This design was run with a modified .lib file in place of the original IHP SG13G2 PDK's. Gate delays, capacitances and power were changed (see the excerpt below), so these are not the results of the original IHP SG13G2. The PDK's .lef, .gds and wire RC files are unchanged.

[config.mk]
export PLATFORM = ihp-sg13g2
export DESIGN_NAME = instr_fetch_unit
export DESIGN_NICKNAME = d
export VERILOG_FILES = /design/src/rtl/instr_fetch_unit_pkg.sv /design/src/rtl/ifu_fifo.sv /design/src/rtl/instr_fetch_unit.sv
export SDC_FILE = /design/constraint.sdc
export NUM_CORES = 1
export LEC_CHECK = 0
export BUFFER_PORTS_ARGS = -buffer_cell sg13g2_buf_2
export CORE_UTILIZATION = 40
export DETAILED_ROUTE_END_ITERATION = 8
export LIB_FILES = /design/modified/sg13g2_stdcell_typ_1p20V_25C.lib
export MAX_ROUTING_LAYER = Metal4
export PLACE_DENSITY_LB_ADDON = 0.3
export RECOVER_POWER = 50
export SLEW_MARGIN = 20
export SYNTH_ARGS = -nofsm -noshare
export SYNTH_HDL_FRONTEND = slang
export SYNTH_HIERARCHICAL = 1
export SYNTH_SLANG_ARGS = --single-unit
export TNS_END_PERCENT = 1
[constraint.sdc]
create_clock -name clk -period 1.75 [get_ports clk]
set_clock_uncertainty 0.1 [all_clocks]
set_input_delay 0.175 -clock clk [delete_from_list [all_inputs] [get_ports clk]]
set_output_delay 0.175 -clock clk [all_outputs]
set_load 0.01 [all_outputs]
[src/rtl/instr_fetch_unit_pkg.sv]
// instr_fetch_unit_pkg: fetch FSM state encoding and shared word constants.
package instr_fetch_unit_pkg;
  localparam int WORD_W = 32;
  localparam logic [WORD_W-1:0] NOP_WORD = '0;
  typedef enum logic [1:0] {IFU_IDLE, IFU_REQ, IFU_DISCARD} ifu_state_t;
endpackage

[src/rtl/ifu_fifo.sv]
// ifu_fifo: prefetch FIFO of {addr, data} pairs with a synchronous clear.
module ifu_fifo
  import instr_fetch_unit_pkg::*;
#(
  parameter int DEPTH = 4
) (
  input  logic                  clk,
  input  logic                  reset,
  input  logic                  push,
  input  logic                  pop,
  input  logic                  clear,
  input  logic [WORD_W-1:0]     in_addr,
  input  logic [WORD_W-1:0]     in_data,
  output logic [WORD_W-1:0]     head_addr,
  output logic [WORD_W-1:0]     head_data,
  output logic [$clog2(DEPTH):0] count,
  output logic                  full,
  output logic                  empty
);
  localparam int AW = $clog2(DEPTH);
  localparam int CW = AW + 1;
  logic [2*WORD_W-1:0] mem [DEPTH];
  logic [AW-1:0] rd, wr;
  logic do_push, do_pop;
  assign full = count == CW'(DEPTH);
  assign empty = count == '0;
  assign do_push = push && !full;
  assign do_pop = pop && !empty;
  assign {head_addr, head_data} = mem[rd];
  always_ff @(posedge clk)
    if (do_push) mem[wr] <= {in_addr, in_data};
  always_ff @(posedge clk) begin
    if (!reset || clear) begin
      rd <= '0;
      wr <= '0;
      count <= '0;
    end else begin
      wr <= do_push ? wr + 1'b1 : wr;
      rd <= do_pop ? rd + 1'b1 : rd;
      count <= count + CW'(do_push) - CW'(do_pop);
    end
  end
endmodule

[src/rtl/instr_fetch_unit.sv]
// instr_fetch_unit: req/ack instruction fetcher feeding a prefetch FIFO.
// Define IFU_PERF_CNT_EN to add fetch_count/flush_count performance counters.
module instr_fetch_unit
  import instr_fetch_unit_pkg::*;
#(
  parameter int DEPTH = 4,
  parameter logic [WORD_W-1:0] RESET_PC = 32'h0000_0000
) (
  input  logic              clk,
  input  logic              reset,
  output logic              mem_req,
  output logic [WORD_W-1:0] mem_addr,
  input  logic              mem_ack,
  input  logic [WORD_W-1:0] mem_rdata,
  output logic [WORD_W-1:0] instruction,
  output logic [WORD_W-1:0] instr_pc,
  output logic              instr_valid,
`ifdef IFU_PERF_CNT_EN
  output logic [31:0]       fetch_count,
  output logic [31:0]       flush_count,
`endif
  input  logic              sys_dne,
  input  logic              redirect,
  input  logic [WORD_W-1:0] redirect_pc
);
  localparam int CW = $clog2(DEPTH) + 1;
  ifu_state_t state, state_n;
  logic [WORD_W-1:0] fetch_pc, fetch_pc_n, mem_addr_n, head_addr, head_data;
  logic [CW-1:0] count, count_n;
  logic full, empty, push, pop, space;
  assign mem_req = state != IFU_IDLE;
  assign push = mem_ack && state == IFU_REQ && !redirect && !full;
  assign pop = sys_dne && !empty && !redirect;
  assign count_n = count + CW'(push) - CW'(pop);
  assign space = count_n < CW'(DEPTH);
  assign instr_valid = !empty;
  assign instruction = empty ? NOP_WORD : head_data;
  assign instr_pc = empty ? NOP_WORD : head_addr;
  ifu_fifo #(.DEPTH(DEPTH)) u_fifo (
    .clk(clk), .reset(reset), .push(push), .pop(pop), .clear(redirect),
    .in_addr(mem_addr), .in_data(mem_rdata), .head_addr(head_addr),
    .head_data(head_data), .count(count), .full(full), .empty(empty)
  );
  always_comb begin
    state_n = state;
    case (state)
      IFU_IDLE: state_n = (!redirect && space) ? IFU_REQ : IFU_IDLE;
      IFU_REQ: state_n = mem_ack ? ((redirect || space) ? IFU_REQ : IFU_IDLE)
                                 : (redirect ? IFU_DISCARD : IFU_REQ);
      IFU_DISCARD: state_n = mem_ack ? IFU_REQ : IFU_DISCARD;
      default: state_n = IFU_IDLE;
    endcase
    fetch_pc_n = redirect ? redirect_pc : push ? fetch_pc + 1'b1 : fetch_pc;
    // a discarded request keeps its old address on the bus until acked
    mem_addr_n = state_n == IFU_REQ ? fetch_pc_n : mem_addr;
  end
  always_ff @(posedge clk) begin
    if (!reset) begin
      state <= IFU_IDLE;
      fetch_pc <= RESET_PC;
      mem_addr <= RESET_PC;
    end else begin
      state <= state_n;
      fetch_pc <= fetch_pc_n;
      mem_addr <= mem_addr_n;
    end
  end
`ifdef IFU_PERF_CNT_EN
  always_ff @(posedge clk) begin
    if (!reset) begin
      fetch_count <= '0;
      flush_count <= '0;
    end else begin
      fetch_count <= fetch_count + 32'(mem_ack && mem_req);
      flush_count <= flush_count + 32'(redirect);
    end
  end
`endif
endmodule

[ihp-sg13g2_excerpts/config.mk]
# From ihp-sg13g2/config.mk (excerpt)
# The design's config.mk overrides what is set with ?=.
export DONT_USE_CELLS += \
sg13g2_lgcp_1 \
sg13g2_sighold \
sg13g2_slgcp_1 \
sg13g2_dfrbp_2
export IO_PLACER_V ?= Metal2
export IO_PLACER_H ?= Metal3
export CORE_MARGIN ?= 17.5
export PLACE_DENSITY ?= 0.65
export MIN_ROUTING_LAYER    ?= Metal2
export MAX_ROUTING_LAYER    ?= Metal5
[ihp-sg13g2_excerpts/tech.lef]
# From ihp-sg13g2/lef/sg13g2_tech.lef (excerpt)
LAYER Metal2
  TYPE ROUTING ;
  DIRECTION VERTICAL ;
  PITCH 0.48 ;
  WIDTH 0.20 ;
END Metal2
LAYER Metal3
  TYPE ROUTING ;
  DIRECTION HORIZONTAL ;
  PITCH 0.42 ;
  WIDTH 0.20 ;
END Metal3
LAYER Metal4
  TYPE ROUTING ;
  DIRECTION VERTICAL ;
  PITCH 0.48 ;
  WIDTH 0.20 ;
END Metal4
LAYER Metal5
  TYPE ROUTING ;
  DIRECTION HORIZONTAL ;
  PITCH 0.42 ;
  WIDTH 0.20 ;
END Metal5
# From ihp-sg13g2/lef/sg13g2_stdcell.lef (excerpt)
SITE CoreSite
  CLASS CORE ;
  SIZE 0.48 BY 3.78 ;
END CoreSite
[ihp-sg13g2_excerpts/setRC.tcl]
# From ihp-sg13g2/setRC.tcl (excerpt)
# kohm/um and pF/um, for estimates until the routed wires are extracted.
set_layer_rc -layer Metal2 -resistance 2.53519E-03 -capacitance 1.69121E-04
set_layer_rc -layer Metal3 -resistance 1.54329E-03 -capacitance 1.82832E-04
set_layer_rc -layer Metal4 -resistance 6.31424E-04 -capacitance 1.66454E-04
set_layer_rc -layer Metal5 -resistance 6.84051E-04 -capacitance 8.57431E-05
set_wire_rc -signal -resistance 2.07259E-03 -capacitance 1.73072E-04
set_wire_rc -clock -resistance 2.48603E-03 -capacitance 1.44812E-04
[ihp-sg13g2_excerpts/modified/cells.lib]
/* Modified .lib (not the original IHP SG13G2 values) */
/* An excerpt, not the whole library; the values are the modified ones that the flow read. Cells:
   for some kinds of gate, the type with the most total area after synthesis of the first run. It
   also covers part of the worst setup path after synthesis of the first run. Some of that path's
   arcs have their delay table, with only the index points near the path's slews and loads. Of an
   arc's conditions, only those that set its delay on the path are kept. The other tables are
   samples, cut to their first index points. Other cells, attributes and tables are omitted. */
/* /design/modified/sg13g2_stdcell_typ_1p20V_25C.lib (modified) */
library (sg13g2_stdcell_typ_1p20V_25C) {
  delay_model : table_lookup;
  capacitive_load_unit (1,pf);
  leakage_power_unit : "1pW";
  time_unit : "1ns";
  voltage_unit : "1V";
  nom_voltage : 1.2;
  power_lut_template (POWER_7x7ds1) {
    variable_1 : input_transition_time;
    variable_2 : total_output_net_capacitance;
  }
  lu_table_template (TIMING_DELAY_7x7ds1) {
    variable_1 : input_net_transition;
    variable_2 : total_output_net_capacitance;
  }
  power_lut_template (passive_POWER_7x1ds1) {
    variable_1 : input_transition_time;
  }
  cell (sg13g2_a21oi_1) {
    area : 9.072;
    cell_leakage_power : 83.5682;
    pin (Y) {
      direction : "output";
      function : "!((A1*A2)+B1)";
      max_capacitance : 0.3;
    }
    pin (A1) {
      direction : "input";
      capacitance : 0.00250155;
    }
    pin (A2) {
      direction : "input";
      capacitance : 0.00253108;
    }
    pin (B1) {
      direction : "input";
      capacitance : 0.00238898;
    }
  }
  cell (sg13g2_a21oi_2) {
    area : 14.5152;
    pin (Y) {
      direction : "output";
      function : "!((A1*A2)+B1)";
      max_capacitance : 0.6;
      timing () {
        related_pin : "A2";
        timing_sense : negative_unate;
        timing_type : combinational;
        cell_rise (TIMING_DELAY_7x7ds1) {
          index_1 ("0.0186, 0.0966");
          index_2 ("0.001, 0.0468, 0.078");
          values ( \
            "0.044876, 0.163436, 0.242927", \
            "0.0691228, 0.192593, 0.272195" \
          );
        }
      }
    }
    pin (A1) {
      direction : "input";
      capacitance : 0.00482482;
    }
    pin (A2) {
      direction : "input";
      capacitance : 0.00504663;
    }
    pin (B1) {
      direction : "input";
      capacitance : 0.00468129;
    }
  }
  cell (sg13g2_and2_1) {
    area : 9.072;
    cell_leakage_power : 194.03;
    pin (X) {
      direction : "output";
      function : "(A*B)";
      max_capacitance : 0.3;
      timing () {
        related_pin : "B";
        timing_sense : positive_unate;
        timing_type : combinational;
        cell_fall (TIMING_DELAY_7x7ds1) {
          index_1 ("0.0186, 0.0966");
          index_2 ("0.001, 0.0234");
          values ( \
            "0.064517, 0.123863", \
            "0.102234, 0.162768" \
          );
        }
      }
    }
    pin (A) {
      direction : "input";
      capacitance : 0.00172894;
    }
    pin (B) {
      direction : "input";
      capacitance : 0.00172456;
    }
  }
  cell (sg13g2_buf_16) {
    area : 45.36;
    cell_leakage_power : 1399.24;
    pin (X) {
      direction : "output";
      function : "A";
      max_capacitance : 4.8;
      internal_power () {
        related_pin : "A";
        rise_power (POWER_7x7ds1) {
          index_1 ("0.0186, 0.0966");
          index_2 ("0.001, 0.3744");
          values ( \
            "0.0856996, 0.0953694", \
            "0.084352, 0.0910637" \
          );
        }
      }
    }
    pin (A) {
      direction : "input";
      capacitance : 0.0168794;
    }
  }
  cell (sg13g2_buf_4) {
    area : 14.5152;
    pin (X) {
      direction : "output";
      function : "A";
      max_capacitance : 1.2;
      timing () {
        related_pin : "A";
        timing_sense : positive_unate;
        timing_type : combinational;
        cell_fall (TIMING_DELAY_7x7ds1) {
          index_1 ("0.0186, 0.0966, 0.174");
          index_2 ("0.001, 0.0936, 0.156");
          values ( \
            "0.0399645, 0.0810534, 0.103718", \
            "0.0639009, 0.105635, 0.1284", \
            "0.079696, 0.122765, 0.14551" \
          );
        }
      }
    }
    pin (A) {
      direction : "input";
      capacitance : 0.00366513;
    }
  }
  cell (sg13g2_dfrbpq_1) {
    area : 48.9888;
    cell_leakage_power : 469.675;
    pin (Q) {
      direction : "output";
      function : "IQ";
      max_capacitance : 0.3;
      timing () {
        related_pin : "CLK";
        timing_sense : non_unate;
        timing_type : rising_edge;
        cell_rise (TIMING_DELAY_7x7ds1) {
          index_1 ("0.0186, 0.0966");
          index_2 ("0.001, 0.0234");
          values ( \
            "0.131302, 0.186107", \
            "0.162862, 0.21815" \
          );
        }
      }
    }
    pin (CLK) {
      direction : "input";
      capacitance : 0.00229883;
      internal_power () {
        rise_power (passive_POWER_7x1ds1) {
          index_1 ("0.0186, 0.0966");
          values ( \
            "0.0183377, 0.0176964" \
          );
        }
      }
    }
    pin (D) {
      direction : "input";
      capacitance : 0.00117828;
    }
    pin (RESET_B) {
      direction : "input";
      capacitance : 0.00422193;
    }
    ff (IQ,IQN) {
      clear : "RESET_B'";
      clocked_on : "CLK";
      next_state : "D";
    }
  }
  cell (sg13g2_inv_1) {
    area : 5.4432;
    cell_leakage_power : 61.1131;
    pin (Y) {
      direction : "output";
      function : "!(A)";
      max_capacitance : 0.3;
      timing () {
        related_pin : "A";
        timing_sense : negative_unate;
        timing_type : combinational;
        cell_rise (TIMING_DELAY_7x7ds1) {
          index_1 ("0.0186, 0.0966");
          index_2 ("0.001, 0.0234, 0.039");
          values ( \
            "0.0119275, 0.0492402, 0.0743195", \
            "0.0231034, 0.0738798, 0.0999584" \
          );
        }
      }
    }
    pin (A) {
      direction : "input";
      capacitance : 0.00206456;
    }
  }
  cell (sg13g2_mux2_1) {
    area : 18.144;
    cell_leakage_power : 211.852;
    pin (X) {
      direction : "output";
      function : "(!S*A0)+(S*A1)";
      max_capacitance : 0.3;
      timing () {
        related_pin : "S";
        timing_sense : negative_unate;
        timing_type : combinational;
        when : "(A0 * !A1)";
        cell_rise (TIMING_DELAY_7x7ds1) {
          index_1 ("0.0186, 0.0966");
          index_2 ("0.001, 0.0234");
          values ( \
            "0.0658703, 0.105338", \
            "0.0848519, 0.124379" \
          );
        }
      }
      internal_power () {
        related_pin : "S";
        rise_power (POWER_7x7ds1) {
          index_1 ("0.0186, 0.0966");
          index_2 ("0.001, 0.0234, 0.039");
          values ( \
            "0.0143413, 0.0149426, 0.0149861", \
            "0.014197, 0.0147678, 0.0148601" \
          );
        }
      }
    }
    pin (A0) {
      direction : "input";
      capacitance : 0.00278055;
    }
    pin (A1) {
      direction : "input";
      capacitance : 0.00288461;
    }
    pin (S) {
      direction : "input";
      capacitance : 0.00505031;
    }
  }
  cell (sg13g2_nand2_1) {
    area : 7.2576;
    cell_leakage_power : 70.6837;
    pin (Y) {
      direction : "output";
      function : "!(A*B)";
      max_capacitance : 0.3;
    }
    pin (A) {
      direction : "input";
      capacitance : 0.00268391;
    }
    pin (B) {
      direction : "input";
      capacitance : 0.00276965;
    }
  }
  cell (sg13g2_nand4_1) {
    area : 10.8864;
    pin (Y) {
      direction : "output";
      function : "!(A*B*C*D)";
      max_capacitance : 0.3;
      timing () {
        related_pin : "B";
        timing_sense : negative_unate;
        timing_type : combinational;
        cell_fall (TIMING_DELAY_7x7ds1) {
          index_1 ("0.0186, 0.0966");
          index_2 ("0.001, 0.0234");
          values ( \
            "0.0669498, 0.234246", \
            "0.0912782, 0.264351" \
          );
        }
      }
    }
    pin (A) {
      direction : "input";
      capacitance : 0.00267006;
    }
    pin (B) {
      direction : "input";
      capacitance : 0.00279962;
    }
    pin (C) {
      direction : "input";
      capacitance : 0.00281704;
    }
    pin (D) {
      direction : "input";
      capacitance : 0.00278939;
    }
  }
  cell (sg13g2_nor2b_1) {
    area : 9.072;
    cell_leakage_power : 109.417;
    pin (Y) {
      direction : "output";
      function : "!(A+!B_N)";
      max_capacitance : 0.3;
      timing () {
        related_pin : "A";
        timing_sense : negative_unate;
        timing_type : combinational;
        cell_rise (TIMING_DELAY_7x7ds1) {
          index_1 ("0.0186, 0.0966");
          index_2 ("0.001, 0.0234");
          values ( \
            "0.0204868, 0.097491", \
            "0.0337874, 0.117949" \
          );
        }
      }
    }
    pin (A) {
      direction : "input";
      capacitance : 0.0026019;
    }
    pin (B_N) {
      direction : "input";
      capacitance : 0.00201668;
    }
  }
  cell (sg13g2_o21ai_1) {
    area : 9.072;
    cell_leakage_power : 167.165;
    pin (Y) {
      direction : "output";
      function : "!((A1+A2)*B1)";
      max_capacitance : 0.3;
      timing () {
        related_pin : "A1";
        timing_sense : negative_unate;
        timing_type : combinational;
        cell_rise (TIMING_DELAY_7x7ds1) {
          index_1 ("0.0186, 0.0966, 0.174");
          index_2 ("0.001, 0.0234, 0.039");
          values ( \
            "0.0414417, 0.138649, 0.20521", \
            "0.0591159, 0.15874, 0.225477", \
            "0.0706081, 0.175934, 0.242915" \
          );
        }
      }
    }
    pin (A1) {
      direction : "input";
      capacitance : 0.00293325;
    }
    pin (A2) {
      direction : "input";
      capacitance : 0.00290632;
    }
    pin (B1) {
      direction : "input";
      capacitance : 0.00279238;
    }
  }
  cell (sg13g2_or2_1) {
    area : 9.072;
    cell_leakage_power : 119.491;
    pin (X) {
      direction : "output";
      function : "(A+B)";
      max_capacitance : 0.3;
      timing () {
        related_pin : "A";
        timing_sense : positive_unate;
        timing_type : combinational;
        cell_rise (TIMING_DELAY_7x7ds1) {
          index_1 ("0.0186, 0.0966, 0.174");
          index_2 ("0.001, 0.0234");
          values ( \
            "0.0332564, 0.0721812", \
            "0.0551829, 0.0944165", \
            "0.0693232, 0.10907" \
          );
        }
      }
    }
    pin (A) {
      direction : "input";
      capacitance : 0.00187625;
    }
    pin (B) {
      direction : "input";
      capacitance : 0.00174581;
    }
  }
  cell (sg13g2_tiehi) {
    area : 7.2576;
    cell_leakage_power : 63.292;
    pin (L_HI) {
      direction : "output";
      function : "1";
    }
  }
  cell (sg13g2_xor2_1) {
    area : 14.5152;
    cell_leakage_power : 206.995;
    pin (X) {
      direction : "output";
      function : "(A^B)";
      max_capacitance : 0.3;
      timing () {
        related_pin : "A";
        timing_sense : non_unate;
        timing_type : combinational;
        cell_rise (TIMING_DELAY_7x7ds1) {
          index_1 ("0.0186, 0.0966");
          index_2 ("0.001, 0.0234");
          values ( \
            "0.0475682, 0.15444", \
            "0.0707451, 0.181251" \
          );
        }
      }
    }
    pin (A) {
      direction : "input";
      capacitance : 0.00379188;
    }
    pin (B) {
      direction : "input";
      capacitance : 0.0033895;
    }
  }
}
# results with the modified .lib
=== Cells and area after synthesis of the first run, for the excerpt's cell types ===
{| class="wikitable"
|+ Cells by type
! library cell !! count !! total area (µm²)
|-
| dfrbpq_1 || 331 || 16,215.3
|-
| mux2_1 || 261 || 4,735.6
|-
| buf_16 || 19 || 861.8
|-
| nor2b_1 || 77 || 698.5
|-
| nand2_1 || 78 || 566.1
|-
| and2_1 || 37 || 335.7
|-
| a21oi_1 || 34 || 308.4
|-
| o21ai_1 || 33 || 299.4
|-
| xor2_1 || 18 || 261.3
|-
| nand4_1 || 12 || 130.6
|-
| buf_4 || 4 || 58.1
|-
| inv_1 || 10 || 54.4
|-
| a21oi_2 || 3 || 43.5
|-
| or2_1 || 2 || 18.1
|-
| tiehi || 2 || 14.5
|-
| types not in the excerpt (21) || 252 || 4,417.8
|-
| all cells || 1,173 || 29,019.3
|}

=== Worst setup path after synthesis of the first run, arc by arc ===
No wires, ideal clock.

* Kind: register -> register
* Launch clock arrival: 0.0000 ns

{| class="wikitable"
|+ Arcs
! library cell !! pins !! edges !! slew at the input (ns) !! fanout !! load capacitance (pF) !! cell delay (ns)
|-
| dfrbpq_1 || CLK -> Q || rise -> rise || 0.0000 || 3 || 0.0226 || 0.1764
|-
| buf_16 || A -> X || rise -> rise || 0.0839 || 9 || 0.0238 || 0.0589
|-
| nor2_2 || A -> Y || rise -> fall || 0.0147 || 3 || 0.0116 || 0.0202
|-
| and2_1 || B -> X || fall -> fall || 0.0162 || 1 || 0.0035 || 0.0700
|-
| buf_4 || A -> X || fall -> fall || 0.0237 || 3 || 0.0121 || 0.0464
|-
| nor2b_1 || A -> Y || fall -> rise || 0.0158 || 4 || 0.0088 || 0.0466
|-
| and4_1 || A -> X || rise -> rise || 0.0522 || 1 || 0.0026 || 0.1394
|-
| buf_2 || A -> X || rise -> rise || 0.0398 || 7 || 0.0177 || 0.0588
|-
| and4_1 || C -> X || rise -> rise || 0.0308 || 1 || 0.0086 || 0.1768
|-
| buf_8 || A -> X || rise -> rise || 0.0635 || 9 || 0.0248 || 0.0557
|-
| nand4_1 || B -> Y || rise -> fall || 0.0178 || 1 || 0.0050 || 0.0966
|-
| mux2_1 || S -> X || fall -> rise || 0.0896 || 2 || 0.0046 || 0.0896
|-
| nand3_1 || B -> Y || rise -> fall || 0.0215 || 1 || 0.0050 || 0.0736
|-
| a21oi_2 || A2 -> Y || fall -> rise || 0.0649 || 1 || 0.0012 || 0.0597
|}

* Data arrival time: 1.1689 ns
* Data required time: 1.5493 ns
* Path slack: 0.3804 ns

# results with the modified .lib
==> reports/qor.yml, run 1 <==
htreeDepth: 3
min_period_ps: 1530
postRouteAntennaNets: 0
hold_start: "mem_rdata[31]"
io_buffers: 166
tightest_slew_ps: 283
status: "finished, final reports clean"
rr_startpoint: "u_fifo/count[1]$_SDFF_PP0_"
yosys_register_bits: 331
ios: 167
dp_hpwl_mm: 39.5
hold_violations: 0
die_w_um: 304
initial_core_util: 0.408
crit_chain: "nor2_1, and2_1, nor2b_1, and3_1, buf_1, inv_1, a21oi_1, nand3_1, buf_1, buf_1, mux2_1"
drc_errors: 0
grt_overflow: 0
n_antenna_cell: 0
power_density_mw_per_mm2: 767
syn_area_mm2: 0.0290
use_metal2: 0.171
cts-root-buf: "buf_8"
antenna_found_initial: 0
finalCritPeriodShare: 0.877
required_ps: 1740
netlist_top_cells_area: "dfrbpq_1, mux2_1, mux4_1"
synth_top_area_share: 0.559
setup_violations: 0
grt_pass1_vias: 11129
die_area_mm2: 0.0926
timing.critical_path.buf_inv: 4
core_area_mm2: 0.0711
crit_start: "u_fifo/count[1]$_SDFF_PP0_"
via_per_inst: 5.57
ys_warn_count: 4
max-vdd-ir-drop_mv: 9.81
grt_setup_unrepaired: "false"
grt_pass1_wl_mm: 79.5
synthToLayoutAreaGrowth_pct: 20.2
synth_ff_type: "dfrbpq_1"
crit_arrival_ps: 1520
fin_hold_ws_ps: 33.3
crit_top_cell: "buf_1"
grt_use_total: 0.101
dr.pass1.iters: 4
cp-start-kind: "flop"
crit_path_end_kind: "flop"
drv_fanout: 0
taps: 0
slew_headroom: 0.887
critPathTopFamily: "simple AND/OR/NAND/NOR gates"
rows: 70
crit_fanout: 8
cts_tree: "built"
ys_seq_area_frac: 0.559
avgSynthCellArea_um2: 24.7
total_power_mw: 26.8
gp_congestion: 0.611
cts_sinks: 331
cp_slowest_cell: "and3_1"
gr-max-usage-layer: "Metal2"
max_freq_ghz: 0.652
fin_util: 0.490
ys_types: 36
vias: 9951
drive_gt1_frac: 0.0823
clkLatencyLatePin_ps: 190
synth.largest_area_cell: "dfrbpq_1"
routed_wl_mm: 52.3
cts_made_buffers: 51
fin_setup_tns_ps: 0
p_leak_nw: 2630
worstSetupPathType: "flop to flop"
grt_util_metal3: 0.123
n_fill_cell: 3980
cts_setup_buffers: 0
die_h_um: 304
clkTransAtPathRegs_ps: 10
grt_max_degree: 9
drv_cap: 0
wl_per_cell_um: 29.3
syn-instance-count: 1173
critPathMaxStageDelay_ps: 180
drtIter0Drc: 338
clk_path_buf_depth: 3
slew_violations: 0
hold_path_class: "input port to flop"
metal4_usage: 0.00225
nets: 1850
-- logic make-up after synthesis --
group	Yosys count	share of synthesized area
flip-flops	331	0.559
multiplexers	325	0.247
AND/OR/NAND/NOR	304	0.0932
buffers and inverters	102	0.0592
AO/OA/AOI/OAI	79	0.0261
XOR/XNOR	30	0.0150
other	2	0.000500
-- through the flow --
| step | instance area, µm² | std cells | setup slack (ps) |
|---|---|---|---|
| 6_report | 34900 | 1786 | 215 |
| 5_1_grt | 34900 | 1786 | 89.8 |
| 4_1_cts | 35100 | 1783 | 209 |
| 3_5_place_dp | 32200 | 1696 | 240 |
| 3_3_place_gp | 32200 | 1696 | 276 |
| 2_1_floorplan | 31400 | 1502 | 380 |
-- layer usage --
layer,part of all wire,wire (µm)
Metal5,0,0
Metal4,0.015,793
Metal3,0.46,24200
Metal2,0.52,27300
-- cells in the final DEF (no fill, tap or decap), drive strengths merged, types with 9 or more instances in the layout --
| cell type | instances |
|---|---|
| tiehi | 331 |
| xnor2 | 12 |
| dlygate4sd3 | 32 |
| a21oi | 37 |
| buf | 342 |
| nand2 | 79 |
| xor2 | 18 |
| o21ai | 33 |
| inv | 12 |
| and2 | 37 |
| nand4 | 12 |
| mux4 | 64 |
| nor2b | 77 |
| nor3 | 13 |
| nor2 | 22 |
| nand3 | 36 |
| and3 | 9 |
| dfrbpq | 331 |
| mux2 | 261 |
-- layout make-up --
cell class / instances / area, µm² / share of cell area
Multi-Input combinational cell: 738 / 11000 / 0.316
Clock buffer: 58 / 2410 / 0.0692
Timing Repair Buffer: 316 / 2750 / 0.0787
Tie cell: 331 / 2400 / 0.0689
Sequential cell: 331 / 16200 / 0.465
Inverter: 12 / 70.8 / 0.00203
-- worst paths after layout --
path,to,slack [ps],cells past startpoint
worst max-delay path,u_fifo/mem[0][6]$_DFFE_PP_,220,11
worst min-delay path,u_fifo/mem[3][31]$_DFFE_PP_,30,2
worst max register to register,u_fifo/mem[0][6]$_DFFE_PP_,220,11
worst min register to register,u_fifo/mem[3][28]$_DFFE_PP_,130,1
-- power by group --
part	internal (mW)	total [mW]	switching [mW]
sequential	18.0	18.2	0.185
combinational	0.943	1.31	0.371
clock	5.15	7.27	2.11
-- sequential cells by signal (all words and copies together), names as in the netlist, named ones only --
signal / flops
u_fifo/wr: 2
u_fifo/mem: 256
state: 2
u_fifo/count: 3
u_fifo/rd: 2
mem_addr: 32
fetch_pc: 32
-- synth_stat cells (3+ instances only) --
master    number
a21oi_1       34
nand2_1       78
buf_2         15
a21oi_2        3
dfrbpq_1     331
nand2b_1       5
xor2_1        18
nor3_1        13
nand3_1       36
mux4_1        64
and2_1        37
o21ai_1       33
buf_1         39
buf_4          4
a22oi_1        6
buf_8         13
xnor2_1       12
nand4_1       12
buf_16        19
nor2b_1       77
nor2_1        21
inv_1         10
and3_1         9
and4_1         6
mux2_1       261
-- repair_timing --
item | in CTS | in global routing
resized for setup | 0 | 0
endpoints found under the hold margin | 97 | 7
hold buffers | 29 | 3
(Power assumes the default switching activity.)
==> inputs of run 2 (changes only) <==
--- a/config.mk
+++ b/config.mk
@@ -5,6 +5,7 @@
 export SDC_FILE = /design/constraint.sdc
 export NUM_CORES = 1
 export LEC_CHECK = 0
+export ABC_AREA = 1
 export BUFFER_PORTS_ARGS = -buffer_cell sg13g2_buf_2
 export CORE_UTILIZATION = 40
 export DETAILED_ROUTE_END_ITERATION = 8
# results with the modified .lib
==> reports/qor.yml, run 2 <==
status: "finished, final reports clean"
clkTransAtPathRegs_ps: 10  # about the same
syn_area_mm2: 0.0299  # +3.2%
cts-root-buf: "buf_8"
die_h_um: 309  # +1.4%
nets: 2655  # +44%
worstReg2RegEnd: "fetch_pc[31]$_SDFF_PN0_"
largestRegisters: "u_fifo/mem: 256 flops, fetch_pc: 32 flops, mem_addr: 32 flops"
cts_tree: "built"
yosys_register_bits: 331  # unchanged
largest-register: "u_fifo/mem"
ys_seq_area_frac: 0.542  # -0.0172
final_common_cell: "nor2_1"
synthToLayoutAreaGrowth_pct: 22.8
rows: 72  # +2.9%
synth.largest_area_cell: "dfrbpq_1"
timing.critical_path.buf_inv: 11  # +7
vias: 13538  # +36%
synth_ff_type: "dfrbpq_1"
ys_types: 28  # -22%
drive_gt1_frac: 0.105  # +0.0227
multiInputGateArea_mm2: 0.0117  # +5.9%
synth-compound-area-share: 0.0993  # +0.0733
routed_wl_mm: 57.9  # +11%
rr_startpoint: "u_fifo/count[2]$_SDFF_PP0_"
drv_fanout: 0  # unchanged
hold_path_class: "input port to flop"
netlist_top_cells_area: "dfrbpq_1, nor2_1, nor2b_1"
postRouteAntennaNets: 0  # unchanged
worstSetupPathType: "flop to flop"
cts_made_buffers: 51  # unchanged
worst-path-stages: 27  # +16
grt_setup_unrepaired: "true"
crit_arrival_ps: 1740  # +220 ps
critPathTopFamily: "simple AND/OR/NAND/NOR gates"
taps: 0  # unchanged
fin_hold_ws_ps: 24.3  # -9.04 ps
synthMuxAreaShare: 0  # -0.247
drv_cap: 0  # unchanged
wl_metal2_mm: 30.3  # +11%
crit_top_cell: "inv_2"
route.metal4.wl_um: 620  # -22%
p_leak_nw: 2660  # +0.95%
fin_util: 0.495  # +0.00412
regArea_mm2: 0.0162  # about the same
core_area_mm2: 0.0743  # +4.5%
required_ps: 1740  # about the same
synthXorXnorAreaFrac: 0.00145  # -0.0136
fin_setup_tns_ps: 0  # unchanged
tightest_slew_ps: 287  # +4.30 ps
n_antenna_cell: 0  # unchanged
io_buffers: 166  # unchanged
cp_slowest_cell: "dfrbpq_2"
setup_ws_ps: 7.29  # -208 ps
cts_sinks: 331  # unchanged
gp_congestion: 0.622  # +1.8%
cp-start-kind: "flop"
slew_violations: 0  # unchanged
via_per_inst: 5.23  # -6.2%
drc_errors: 0  # unchanged
setup_violations: 0  # unchanged
yosysMostFrequentCell: "nor2_1"
n_fill_cell: 4481  # +13%
htreeDepth: 3  # unchanged
clkLatencyLatePin_ps: 200  # about the same
dp_worst_setup_slack_ps: 17.6  # -222 ps
wl_metal3_mm: 27.0  # +11%
initial_core_util: 0.403  # -0.00521
grt_overflow: 0  # unchanged
syn-instance-count: 1935  # +65%
synth_comb_area_leader: "simple AND/OR/NAND/NOR gates"
synth_simple_gate_area_frac: 0.288  # +0.194
power_density_mw_per_mm2: 766  # -0.19%
clk_path_buf_depth: 3  # unchanged
crit_end: "fetch_pc[31]$_SDFF_PN0_"
max-vdd-ir-drop_mv: 10.7  # +8.8%
crit_path_end_kind: "flop"
final_cell_mix: "nor2_1, nor2b_1, tiehi"
ios: 167  # unchanged
slew_headroom: 0.886  # -0.00171
crit_start: "u_fifo/count[2]$_SDFF_PP0_"
avgSynthCellArea_um2: 15.5  # -37%
grt_max_degree: 9  # unchanged
crit_fanout: 4  # -4
dr.pass1.iters: 4  # unchanged
die_area_mm2: 0.0952  # +2.8%
max_freq_ghz: 0.574  # -12%
critPathMaxStageDelay_ps: 160  # -20 ps
ys_warn_count: 4  # unchanged
die_w_um: 309  # +1.4%
grt_pass1_vias: 14296  # +28%
rrSetupSlack_ps: 7  # -210 ps
dp_hpwl_mm: 44.9  # +14%
grt_use_total: 0.109  # +0.00806
yosys-top-cells-count: "nor2_1, nor2b_1, dfrbpq_1"
routed.top_layer: "Metal4"
largest_reg_flops: 256  # unchanged
finalCritPeriodShare: 0.996  # +0.119
grt_pass1_wl_mm: 91.1  # +15%
hold_start: "mem_rdata[10]"
antenna_found_initial: 0  # unchanged
wl_per_cell_um: 22.3  # -24%
synth_top_area_share: 0.542  # -0.0172
hold_violations: 0  # unchanged
min_period_ps: 1740  # +208 ps
drtIter0Drc: 560  # +66%
r2r_cells: 27  # +16
run 2: worst min-delay path by stage:
| stage | to | slack (ps) | cells past startpoint |
|---|---|---|---|
| 6_report | u_fifo/mem[3][10]$_DFFE_PP_ | 20 | 3 |
| 3_5_place_dp | u_fifo/mem[1][29]$_DFFE_PP_ | 120 | 2 |
| 5_1_grt | fetch_pc[29]$_SDFF_PN0_ | 0.8 | 3 |
| 2_1_floorplan | flop | 110 | 2 |
| 4_1_cts | u_fifo/mem[2][11]$_DFFE_PP_ | 0.1 | 3 |
| 3_3_place_gp | u_fifo/mem[0][63]$_DFFE_PP_ | 120 | 2 |
run 2: what timing repair did:
action,CTS,global route
setup endpoints to repair,0,19
setup buffers,0,21
endpoints found under the hold margin,22,2
hold buffers,13,1
resized for setup,0,15
run 2: per-stage QoR:
| step | cell area [µm²] | cells | power (mW) |
|---|---|---|---|
| 5_1_grt | 36800 | 2591 | 28.8 |
| 4_1_cts | 36600 | 2570 | 28.3 |
| 2_1_floorplan | 32300 | 2264 | 20.4 |
| 3_3_place_gp | 34000 | 2499 | 20.9 |
| 6_report | 36800 | 2591 | 28.2 |
| 3_5_place_dp | 34000 | 2499 | 20.9 |
run 2: logic make-up (layout without fill, tap and decap cells):
logic type             count (synthesis)  after routing
AND/OR/NAND/NOR                     1022           1022
flip-flops                           331            331
AO/OA/AOI/OAI                        320            320
buffers and inverters                257            584
XOR/XNOR                               3              3
other                                  2            331
run 2: power by group:
group / total, mW / switching [mW] / internal [mW]
registers: 19.1 / 0.255 / 18.8
logic: 1.79 / 0.778 / 1.01
clock network: 7.28 / 2.13 / 5.15
total: 28.2 / 3.17 / 25.0
run 2: layout make-up:
type | instances | share of cell area
inverter | 129 | 0.0198
tie | 331 | 0.0653
sequential | 331 | 0.441
multi-input combinational | 1345 | 0.318
clock buffer | 58 | 0.0656
timing repair buffer | 397 | 0.0900
run 2: worst min-delay path, cell delays in order:
cell	delay (ps)
buf_2	40
inv_1	30
a21oi_1	40
run 2: metal layers:
layer,up-vias,global-route usage
Metal1,7441,-
Metal2,5967,0.184
Metal3,130,0.136
Metal4,0,0
Metal5,-,-
